## config.mk

```make
export PLATFORM = asap7
export DESIGN_NAME = gate_seq_gen
export DESIGN_NICKNAME = d
export VERILOG_FILES = /design/src/rtl/gate_seq_pkg.sv /design/src/rtl/gate_seq_cnt.sv /design/src/rtl/gate_seq_gen.sv
export SDC_FILE = /design/constraint.sdc
export NUM_CORES = 1
export LEC_CHECK = 0
export BUFFER_PORTS_ARGS = -buffer_cell BUFx2_ASAP7_75t_R
export CAP_MARGIN = 20
export CORE_UTILIZATION = 59
export CORNER = TC
export CTS_CLUSTER_SIZE = 30
export DETAILED_ROUTE_END_ITERATION = 8
export HOLD_SLACK_MARGIN = 12.0
export PLACE_DENSITY = 0.88
export RECOVER_POWER = 100
export SETUP_SLACK_MARGIN = 30.0
export SLEW_MARGIN = 20
export SYNTH_ARGS = -nofsm -noshare
export SYNTH_HDL_FRONTEND = slang
export SYNTH_SLANG_ARGS = --single-unit
```

## constraint.sdc

```tcl
# times in ps, capacitances in fF
create_clock -name clk -period 780 [get_ports clk]
set_clock_uncertainty 15 [all_clocks]
set_input_delay 156 -clock clk [delete_from_list [all_inputs] [get_ports clk]]
set_output_delay 156 -clock clk [all_outputs]
set_load 2 [all_outputs]
```

## src/rtl/gate_seq_pkg.sv

```systemverilog
// Shared types and constants for the gate sequencer and its next-count slice.
package gate_seq_pkg;

  localparam int unsigned CW_DEF = 16;
  localparam int unsigned SW_DEF = 8;

  localparam int ST_IDLE = 0;
  localparam int ST_SYNC = 1;
  localparam int ST_GDEL = 2;
  localparam int ST_GATE = 3;
  localparam int ST_LEN  = 4;

  localparam logic [4:0] OH_IDLE = 5'(1 << ST_IDLE);
  localparam logic [4:0] OH_SYNC = 5'(1 << ST_SYNC);
  localparam logic [4:0] OH_GDEL = 5'(1 << ST_GDEL);
  localparam logic [4:0] OH_GATE = 5'(1 << ST_GATE);
  localparam logic [4:0] OH_LEN  = 5'(1 << ST_LEN);

  typedef enum logic [4:0] {
    StIdle = OH_IDLE,
    StSync = OH_SYNC,
    StGdel = OH_GDEL,
    StGate = OH_GATE,
    StLen  = OH_LEN
  } state_e;

  typedef logic [CW_DEF-1:0] cnt_t;

endpackage

```

## src/rtl/gate_seq_cnt.sv

```systemverilog
// Loadable down-counter that saturates at zero; clr beats load beats decrement.
module gate_seq_cnt #(
  parameter int unsigned W = 16
) (
  input  logic         clk,
  input  logic         rst_n,
  input  logic         ena,
  input  logic         load,
  input  logic         clr,
  input  logic [W-1:0] d,
  output logic [W-1:0] q,
  output logic         zero
);

  logic [W-1:0] q_q;

  always_ff @(posedge clk or negedge rst_n) begin
    if (!rst_n) begin
      q_q <= '0;
    end else if (clr) begin
      q_q <= '0;
    end else if (load) begin
      q_q <= d;
    end else if (ena && (q_q != '0)) begin
      q_q <= q_q - W'(1);
    end
  end

  assign q    = q_q;
  assign zero = (q_q == '0);

endmodule

```

## src/rtl/gate_seq_gen.sv

```systemverilog
// Sync / gate-delay / gate / length sequencer with registered outputs.
// GATE_SEQ_CONT_EN: restart straight into SYNC on LEN exit instead of idling.
module gate_seq_gen
  import gate_seq_pkg::*;
#(
  parameter int unsigned CW = CW_DEF,
  parameter int unsigned SW = SW_DEF
) (
  input  logic          clk,
  input  logic          rst_n,
  input  logic          ena,
  input  logic          abort,
  input  logic [SW-1:0] Tsync,
  input  logic [SW-1:0] Tgdel,
  input  logic [CW-1:0] Tgate,
  input  logic [CW-1:0] Tlen,
  output logic [4:0]    state,
  output logic [CW-1:0] cnt,
  output logic [CW-1:0] cnt_len,
  output logic          Sync,
  output logic          Gate,
  output logic          Done
);

  state_e state_q, state_d;
  logic   sync_q, sync_d, gate_q, gate_d, done_q, done_d;

  logic          cnt_dec, cnt_load, cnt_clr, cnt_zero;
  logic [CW-1:0] cnt_ld_val;
  logic          len_dec, len_load, len_clr, len_zero;

  always_comb begin
    state_d    = state_q;
    done_d     = 1'b0;
    cnt_dec    = 1'b0;
    cnt_load   = 1'b0;
    cnt_clr    = 1'b0;
    cnt_ld_val = '0;
    len_dec    = 1'b0;
    len_load   = 1'b0;
    len_clr    = 1'b0;
    if (abort) begin
      state_d = StIdle;
      cnt_clr = 1'b1;
      len_clr = 1'b1;
    end else if (ena) begin
      len_dec = ~state_q[ST_IDLE];
      unique case (state_q)
        StIdle: begin
          state_d    = StSync;
          cnt_load   = 1'b1;
          cnt_ld_val = CW'(Tsync);
          len_load   = 1'b1;
        end
        StSync: begin
          if (cnt_zero) begin
            state_d    = StGdel;
            cnt_load   = 1'b1;
            cnt_ld_val = CW'(Tgdel);
          end else begin
            cnt_dec = 1'b1;
          end
        end
        StGdel: begin
          if (cnt_zero) begin
            state_d    = StGate;
            cnt_load   = 1'b1;
            cnt_ld_val = Tgate;
          end else begin
            cnt_dec = 1'b1;
          end
        end
        StGate: begin
          if (cnt_zero) begin
            state_d = StLen;
          end else begin
            cnt_dec = 1'b1;
          end
        end
        StLen: begin
          if (len_zero) begin
            done_d = 1'b1;
`ifdef GATE_SEQ_CONT_EN
            state_d    = StSync;
            cnt_load   = 1'b1;
            cnt_ld_val = CW'(Tsync);
            len_load   = 1'b1;
`else
            state_d = StIdle;
`endif
          end
        end
        default: begin
          // Non-one-hot code: drop back to a clean IDLE.
          state_d = StIdle;
          cnt_clr = 1'b1;
          len_clr = 1'b1;
        end
      endcase
    end
  end

  assign sync_d = state_d[ST_SYNC];
  assign gate_d = state_d[ST_GATE];

  always_ff @(posedge clk or negedge rst_n) begin
    if (!rst_n) begin
      state_q <= StIdle;
      sync_q  <= 1'b0;
      gate_q  <= 1'b0;
      done_q  <= 1'b0;
    end else begin
      state_q <= state_d;
      sync_q  <= sync_d;
      gate_q  <= gate_d;
      done_q  <= done_d;
    end
  end

  gate_seq_cnt #(
    .W(CW)
  ) u_cnt (
    .clk  (clk),
    .rst_n(rst_n),
    .ena  (cnt_dec),
    .load (cnt_load),
    .clr  (cnt_clr),
    .d    (cnt_ld_val),
    .q    (cnt),
    .zero (cnt_zero)
  );

  gate_seq_cnt #(
    .W(CW)
  ) u_cnt_len (
    .clk  (clk),
    .rst_n(rst_n),
    .ena  (len_dec),
    .load (len_load),
    .clr  (len_clr),
    .d    (Tlen),
    .q    (cnt_len),
    .zero (len_zero)
  );

  assign state = state_q;
  assign Sync  = sync_q;
  assign Gate  = gate_q;
  assign Done  = done_q;

endmodule

```

==> flow_summary.json, run 1 <==
{
  "cp_slowest_cell": "AND5x1",
  "worstSetupStartpointType": "flip-flop",
  "grt_use_total": 0.111,
  "area_growth_pct": 19.9,
  "power_switching_share": 0.426,
  "endpoint_kind": "flip-flop",
  "ant_nets": 0,
  "fin_nets": 509,
  "p_leak_uw": 0.0393,
  "hpwl_um": 765,
  "h-tree-depth": 2,
  "grt-ovfl-total": 0,
  "fin_util": 0.738,
  "place.gp.congestion": 0.575,
  "crit_fanout": 20,
  "yosys_warnings": 1,
  "synth-adder-area-share": 0,
  "stdcell_count": 520,
  "slew_viol_final": 0,
  "rsz0062_at_grt": "false",
  "internal_power_uw": 145,
  "first_iter_violations": 120,
  "r2r_slack_ps": 319,
  "slew_headroom": 0.376,
  "slowest_delay_ps": 102,
  "worst_slack_ps": 319,
  "synth_compound_area_frac": 0.312,
  "clk_pin_slew_ps": 35,
  "netlist_area_um2": 44.5,
  "synthCells": 341,
  "worstReg2RegEnd": "u_cnt.q[15]",
  "p_seq_frac": 0.229,
  "fin_crit_sh": 0.592,
  "tightest_slew_ps": 200,
  "cts_made_buffers": 5,
  "die_w_um": 10.7,
  "cts_resized": 0,
  "yosys.area_share.xor_xnor": 0.0216,
  "cts_hold_buf": 0,
  "avgSynthCellArea_um2": 0.131,
  "ys_types": 40,
  "vias": 3835,
  "place_inst": 512,
  "diodes": 0,
  "die_y_um": 10.7,
  "yosysSeqAreaShare": 0.324,
  "finalSetupViolations": 0,
  "p_total_uw": 253,
  "synth_comb_area_leader": "compound AO/OA/AOI/OAI gates",
  "dp_worst_setup_slack_ps": 291,
  "cp-startpoint": "state[0]",
  "synth_seq_cells": 38,
  "pwr-share-clk": 0.144,
  "cts_root_buf": "BUFx2",
  "p_comb_frac": 0.626,
  "post_drt_wl_per_cell_um": 1.96,
  "power_per_cell_area_nw_per_um2": 4750,
  "maxCapViolCount": 0,
  "crit_type": "reg -> reg",
  "crit_path_end": "u_cnt.q[15]",
  "core-area_um2": 72.3,
  "std_cell_rows": 31,
  "worstPathCellList": "INVx3 > AND5x1 > NOR2x1 > AO31x2 > AO21x1 > NAND2x1 > AO32x1",
  "first_pass_iters": 4,
  "synth-simple-area-share": 0.251,
  "cts_tree": "built",
  "grt_first_pass_wirelength_um": 1630,
  "status": "completed",
  "max_freq_mhz": 2170,
  "initial_utilization": 0.616,
  "avgViaCountPerCell": 7.38,
  "io_buffers": 91,
  "worstPathArrival_ps": 484,
  "drc": 0,
  "wl_um": 1020,
  "critical_path_required_ps": 802,
  "power_switching_uw": 108,
  "final.min_clock_period_ps": 461,
  "grt_pass1_vias": 3522,
  "grt_max_degree": 39,
  "ios": 92,
  "dieArea_um2": 114,
  "hold_path.class": "reg -> reg",
  "fin_tns_setup_ps": 0,
  "r2r_cells": 7,
  "ir_drop_mv": 1.17,
  "clockBufferDepth": 2,
  "r2r-start": "state[0]",
  "cts_setup_buffers": 0,
  "drive_gt1_frac": 0.373,
  "clk_latency_ps": 55,
  "final.fill_count": 407,
  "clock-sinks": 38,
  "finalHoldViolCount": 0
}
==> sequential cells by signal, indices dropped and copies added (netlist names) <==
| register | count |
|---|---|
| u_cnt.q | 16 |
| u_cnt_len.q | 16 |
| state | 4 |
| Done | 1 |
| Gate | 1 |
==> synthesized netlist by cell type (all sizes together) <==
cell / n / area, um2
AND2: 30 / 2.92
AND3: 22 / 2.04
AND4: 10 / 1.05
AND5: 12 / 2.27
AO21: 40 / 3.51
AO22: 8 / 1.05
AO221: 2 / 0.292
AO31: 1 / 0.233
AO32: 17 / 2.00
AOI21: 13 / 1.52
AOI211: 1 / 0.175
AOI22: 3 / 0.437
BUF: 19 / 1.90
DFFASRHQN: 38 / 14.4
INV: 47 / 2.13
NAND2: 15 / 1.31
NAND3: 1 / 0.160
NOR2: 7 / 0.612
OA21: 16 / 1.63
OA211: 2 / 0.233
OA22: 1 / 0.146
OAI21: 8 / 0.933
OAI22: 12 / 1.75
OR2: 6 / 0.525
OR3: 2 / 0.175
OR4: 1 / 0.102
TIEHI: 1 / 0.0437
XNOR2: 4 / 0.642
XOR2: 2 / 0.321
==> placed cells by master (no fill, tap or decap), types with 9 or more instances in the layout <==
cell type	count
BUFx2	97
INVx1	45
AO21x1	40
DFFASRHQNx1	38
TIEHIx1	38
AND2x2	26
AND3x1	21
OA21x2	16
AO32x1	16
NAND2x1	15
AOI21x1	13
OAI22x1	12
AND4x1	9
==> cell type report <==
| cell class | count | area, um2 | area share |
|---|---|---|---|
| Timing Repair Buffer | 91 | 6.63 | 0.124 |
| Sequential cell | 38 | 14.4 | 0.270 |
| Inverter | 47 | 2.10 | 0.0393 |
| Multi-Input combinational cell | 236 | 26.0 | 0.486 |
| Tie cell | 38 | 1.66 | 0.0311 |
| Tap cell | 62 | 1.81 | 0.0339 |
| Clock buffer | 8 | 0.816 | 0.0153 |
==> kinds of logic after synthesis <==
| logic type | after synthesis |
|---|---|
| buffers and inverters | 66 |
| flip-flops | 38 |
| AO/OA/AOI/OAI | 124 |
| AND/OR/NAND/NOR | 106 |
| other | 1 |
| XOR/XNOR | 6 |
==> worst max-delay path, delay by kind of cell (launching register included) <==
| family | cells | cell delay (ps) |
|---|---|---|
| AOI/OAI and AO/OA | 3 | 143 |
| and+or+nand+nor | 3 | 170 |
| DFF | 1 | 91 |
| buffers and inverters | 1 | 20 |
==> per-stage QoR <==
| stage | hold WS (ps) | cell area, um2 |
|---|---|---|
| floorplan | 42.6 | 46.1 |
| global placement | 45.5 | 52.7 |
| detailed placement | 46.6 | 52.7 |
| CTS | 45.2 | 53.5 |
| global route | 48.9 | 53.4 |
| finish | 44.9 | 53.4 |
==> how the worst min path moves through the flow <==
stage | start | endpoint | slack (ps) | cells after the start
6_report | u_cnt.q[13] | u_cnt.q[13] | 45 | 1
2_1_floorplan | u_cnt.q[13] | u_cnt.q[13] | 43 | 1
3_3_place_gp | u_cnt.q[13] | u_cnt.q[13] | 46 | 1
4_1_cts | u_cnt.q[13] | u_cnt.q[13] | 45 | 1
3_5_place_dp | u_cnt.q[13] | u_cnt.q[13] | 47 | 1
5_1_grt | u_cnt.q[13] | u_cnt.q[13] | 49 | 1
==> power groups by stage <==
stage	Clock, uW	Combinational (uW)	Sequential (uW)
floorplan	0	139	57.0
detailed placement	0	158	59.3
global placement	0	156	59.1
CTS	36.9	158	57.9
finish	36.6	159	58.1
global route	38.5	165	58.7
==> per-layer routing <==
metal  part of all wire  wire length [um]  track usage  up-vias
M7                    0                 0            0        -
M5                0.041                42       0.0375        0
M1                    -                 -            -     1422
M3                 0.50               508        0.222      349
M4                 0.15               150       0.0444       51
M6                    0                 0            0        0
M2                 0.31               318        0.238     2013
(Power assumes the default switching activity.)
==> inputs of run 2 (changes only) <==
Settings changed: CORE_UTILIZATION 59 to 49, PLACE_DENSITY 0.88 to 0.79.
Clock period 780 ps to 410 ps, I/O delays scaled along.
==> flow_summary.json, run 2 (synthesis results as in run 1) <==
{
  "power_switching_share": 0.430,
  "p_seq_frac": 0.225,
  "cts_root_buf": "BUFx2",
  "vias": 3762,
  "ir_drop_mv": 2.69,
  "hpwl_um": 783,
  "ant_nets": 0,
  "initial_utilization": 0.496,
  "dp_worst_setup_slack_ps": 38.9,
  "wl_m4_um": 141,
  "internal_power_uw": 276,
  "finalSetupViolations": 0,
  "hold_path_end": "u_cnt.q[8]",
  "final_common_cell": "BUFx2",
  "worst_slack_ps": 31.1,
  "m2_length_um": 363,
  "drc": 0,
  "cts_hold_buf": 0,
  "finalHoldViolCount": 0,
  "power_per_cell_area_nw_per_um2": 8980,
  "place.gp.congestion": 0.558,
  "hold_path.class": "in -> reg",
  "pwr-share-clk": 0.146,
  "avgViaCountPerCell": 7.06,
  "first_iter_violations": 126,
  "worstReg2RegEnd": "u_cnt.q[6]",
  "clock-sinks": 38,
  "rsz0062_at_grt": "false",
  "fin_nets": 514,
  "maxCapViolCount": 0,
  "clockBufferDepth": 2,
  "wl_um": 1030,
  "cp-startpoint": "u_cnt.q[0]",
  "status": "completed",
  "grt_first_pass_wirelength_um": 1660,
  "placed_cell_area_um2": 53.3,
  "fin_hold_ws_ps": 26.2,
  "endpoint_kind": "flip-flop",
  "io_buffers": 91,
  "final.min_clock_period_ps": 379,
  "r2r_slack_ps": 31,
  "p_total_uw": 485,
  "dieArea_um2": 133,
  "hold_start": "Tgate[8]",
  "area_growth_pct": 21.2,
  "wl_m3_um": 499,
  "diodes": 0,
  "r2r-start": "u_cnt.q[0]",
  "worstSetupStartpointType": "flip-flop",
  "slew_headroom": 0.386,
  "crit_fanout": 12,
  "power_switching_uw": 208,
  "fin_tns_setup_ps": 0,
  "layout_common_cells": "97 x BUFx2, 45 x INVx1, 39 x AO21x1, 38 x DFFASRHQNx1, 38 x TIEHIx1",
  "r2r_cells": 7,
  "core-area_um2": 89.8,
  "grt-ovfl-total": 0,
  "clk_latency_ps": 57,
  "max_freq_mhz": 2640,
  "std_cell_rows": 35,
  "p_leak_uw": 0.0400,
  "cts_tree": "built",
  "cts_made_buffers": 5,
  "grt_pass1_vias": 3439,
  "crit_type": "reg -> reg",
  "cts_setup_buffers": 0,
  "die_w_um": 11.5,
  "die_y_um": 11.5,
  "min_delay_path_depth": 3,
  "worstPathArrival_ps": 411,
  "critical_path_required_ps": 442,
  "final_area_um2": 53.9,
  "post_drt_wl_per_cell_um": 1.94,
  "drive_gt1_frac": 0.380,
  "slew_viol_final": 0,
  "ios": 92,
  "grt_max_degree": 39,
  "fin_crit_sh": 0.924,
  "first_pass_iters": 2,
  "clk_pin_slew_ps": 37,
  "h-tree-depth": 2,
  "p_comb_frac": 0.629,
  "cts_resized": 0,
  "tightest_slew_ps": 196,
  "top_layer_used": "M5",
  "grt_use_total": 0.0930
}
## run 2: cell count changes in the layout (fill, tap and decap cells not counted)
cell    previous run  this run
AND2x2            26        25
BUFx3              0         4
AO21x1            40        39
AND5x1             7         8
AND2x4             4         5
AND5x2             5         4
AO21x2             0         1
INVx4              0         1
## run 2: how the worst max path moves through the flow
stage	slack, ps	to	depth (start not counted)
final	31	u_cnt.q[6]	7
after detailed placement	39	u_cnt_len.q[4]	8
after CTS	46	u_cnt_len.q[4]	7
after floorplan	73	u_cnt.q[1]	9
after global placement	43	u_cnt_len.q[4]	8
after global routing	19	u_cnt.q[6]	7
## run 2: area by class of cell
cell class	count	area, um2
timing repair buffer	96	7.06
multi-input combinational	236	25.9
tap	70	2.04
clock inverter	1	0.0875
fill	523	35.9
inverter	47	2.10
sequential	38	14.4
tie	38	1.66
clock buffer	7	0.744
## run 2: layer usage
| layer | global-route usage | vias to the layer above |
|---|---|---|
| M1 | - | 1432 |
| M2 | 0.204 | 1993 |
| M3 | 0.188 | 293 |
| M4 | 0.0436 | 44 |
| M5 | 0.0183 | 0 |
| M6 | 0 | 0 |
| M7 | 0 | - |
## run 2: critical path, stage by stage, from the launching register on
cell	delay (ps)
DFFASRHQNx1	83
AND5x1	62
AND4x1	51
AND4x1	37
NOR2x1	45
AND2x2	46
AOI22x1	16
OAI22x1	14
## run 2: power groups by stage
stage	logic (uW)	registers, uW	clock network [uW]
2_1_floorplan	264	108	0
3_3_place_gp	301	112	0
3_5_place_dp	304	112	0
4_1_cts	306	109	70.8
5_1_grt	317	110	73.8
6_report	305	109	70.8
## run 2: through the flow
step,instances,util
2_1_floorplan,378,-
5_1_grt,533,0.601
3_3_place_gp,525,0.594
3_5_place_dp,525,0.594
4_1_cts,533,0.603
6_report,533,0.601
==> inputs of run 3 (changes only) <==
Clock period 410 ps to 320 ps, I/O delays scaled along.
==> flow_summary.json, run 3 (synthesis results as in run 1) <==
{
  "status": "finished, violations left",
  "violations": "negative setup slack",
  "clock-sinks": 38,
  "seq_area_um2": 14.4,
  "cts_tree": "built",
  "grt_first_pass_wirelength_um": 2040,
  "clockBufferDepth": 2,
  "wl_um": 1330,
  "tightest_slew_ps": 96.6,
  "critical_path_required_ps": 340,
  "clk_pin_slew_ps": 38,
  "io_buffers": 91,
  "ant_nets": 0,
  "p_total_uw": 725,
  "place.gp.congestion": 0.575,
  "die_y_um": 11.5,
  "cts_made_buffers": 5,
  "core-area_um2": 89.8,
  "placed_cell_area_um2": 59.7,
  "layout_common_cells": "124 x BUFx2, 60 x BUFx3, 41 x INVx1",
  "m2_length_um": 415,
  "fin_nets": 622,
  "worstSetupStartpointType": "flip-flop",
  "std_cell_rows": 35,
  "die_w_um": 11.5,
  "maxCapViolCount": 0,
  "power_per_cell_area_nw_per_um2": 11000,
  "wl_m4_um": 185,
  "worstPathArrival_ps": 351,
  "crit_fanout": 8,
  "drive_gt1_frac": 0.525,
  "first_iter_violations": 148,
  "multi_input_area_um2": 27.9,
  "ios": 92,
  "hpwl_um": 896,
  "cts_root_buf": "BUFx2",
  "grt_use_total": 0.117,
  "ir_drop_mv": 3.87,
  "rsz0062_at_grt": "true",
  "finalSetupViolations": 30,
  "final.fill_count": 469,
  "diodes": 0,
  "avgViaCountPerCell": 6.93,
  "grt_max_degree": 22,
  "grt-ovfl-total": 0,
  "final_area_um2": 65.8,
  "endpoint_kind": "flip-flop",
  "initial_utilization": 0.496,
  "fin_hold_ws_ps": 12.7,
  "worst_slack_ps": -11.0,
  "max_freq_mhz": 3020,
  "slew_headroom": 0.698,
  "clk_latency_ps": 54,
  "dieArea_um2": 133,
  "final_common_cell": "BUFx2",
  "slew_viol_final": 0,
  "finalHoldViolCount": 0,
  "wl_m3_um": 695,
  "p_leak_uw": 0.0606,
  "final.min_clock_period_ps": 331,
  "vias": 4439,
  "grt_pass1_vias": 4217,
  "crit_type": "reg -> reg",
  "h-tree-depth": 2,
  "post_drt_wl_per_cell_um": 2.08,
  "area_growth_pct": 47.8,
  "first_pass_iters": 4,
  "fin_crit_sh": 1.03,
  "drc": 0,
  "hold_path.class": "in -> async"
}
run 3: cell count changes in the layout (fill, tap and decap cells not counted), sizes merged:
cell  before  now
AO21      40   41
BUF      103  206
INV       48   47
AND5      12   14
AND2      30   33
run 3: metal layers:
metal | global-route usage | share of wire | up-vias
M1 | - | - | 1661
M2 | 0.247 | 0.31 | 2302
M3 | 0.260 | 0.52 | 424
M4 | 0.0362 | 0.14 | 52
M5 | 0.0232 | 0.028 | 0
M6 | 0 | 0 | 0
M7 | 0 | 0 | -
run 3: through the flow:
stage,setup slack (ps),cells,util,setup TNS [ps]
CTS,-5.09,627,0.714,-32.0
finish,-11.0,641,0.732,-180
global route,-16.1,641,0.732,-376
detailed placement,-19.6,593,0.665,-409
global placement,-20.2,593,0.665,-362
floorplan,-9.19,378,-,-153
run 3: area by class of cell:
class,count,share of cell area
Multi-Input combinational cell,242,0.424
Clock buffer,8,0.0124
Inverter,47,0.0332
Sequential cell,38,0.219
Tie cell,38,0.0253
Timing Repair Buffer,198,0.256
Tap cell,70,0.0310
run 3: power breakdown:
group          leakage (uW)  internal (uW)  switching (uW)  total (uW)
combinational        0.0541            267             241         507
sequential          0.00558            114            13.9         128
clock              0.000955           42.4            47.4        89.8
run 3: what timing repair did:
action | in CTS | in global routing
hold buffers | 4 | 0
endpoints found under the hold margin | 22 | 0
setup buffers | 15 | 11
endpoints found under the setup margin | 37 | 44
cloned | 7 | 3
resized for setup | 24 | 23
pin swaps | 38 | 22
run 3: critical path: stages, from the launching register on:
cell and delay, ps:
DFFASRHQNx1 76, BUFx6f 26, INVx3 7, OR3x1 32, AO21x2 31, OR4x2 57
BUFx3 29, OA21x2 24, OAI22x1 13
run 3: path summary, 6_finish.rpt:
path | startpoint | to | slack (ps) | cells after the start
max in group asynchronous | rst_n | u_cnt_len.q[10] | 175 | 3
worst max-delay path | state[2] | u_cnt.q[8] | -11 | 8
worst max register to register | state[2] | u_cnt.q[8] | -11 | 8
worst min-delay path | rst_n | u_cnt_len.q[13] | 13 | 2
worst min register to register | u_cnt.q[13] | u_cnt.q[13] | 56 | 2
min in group clk | Tgate[8] | u_cnt.q[8] | 25 | 4
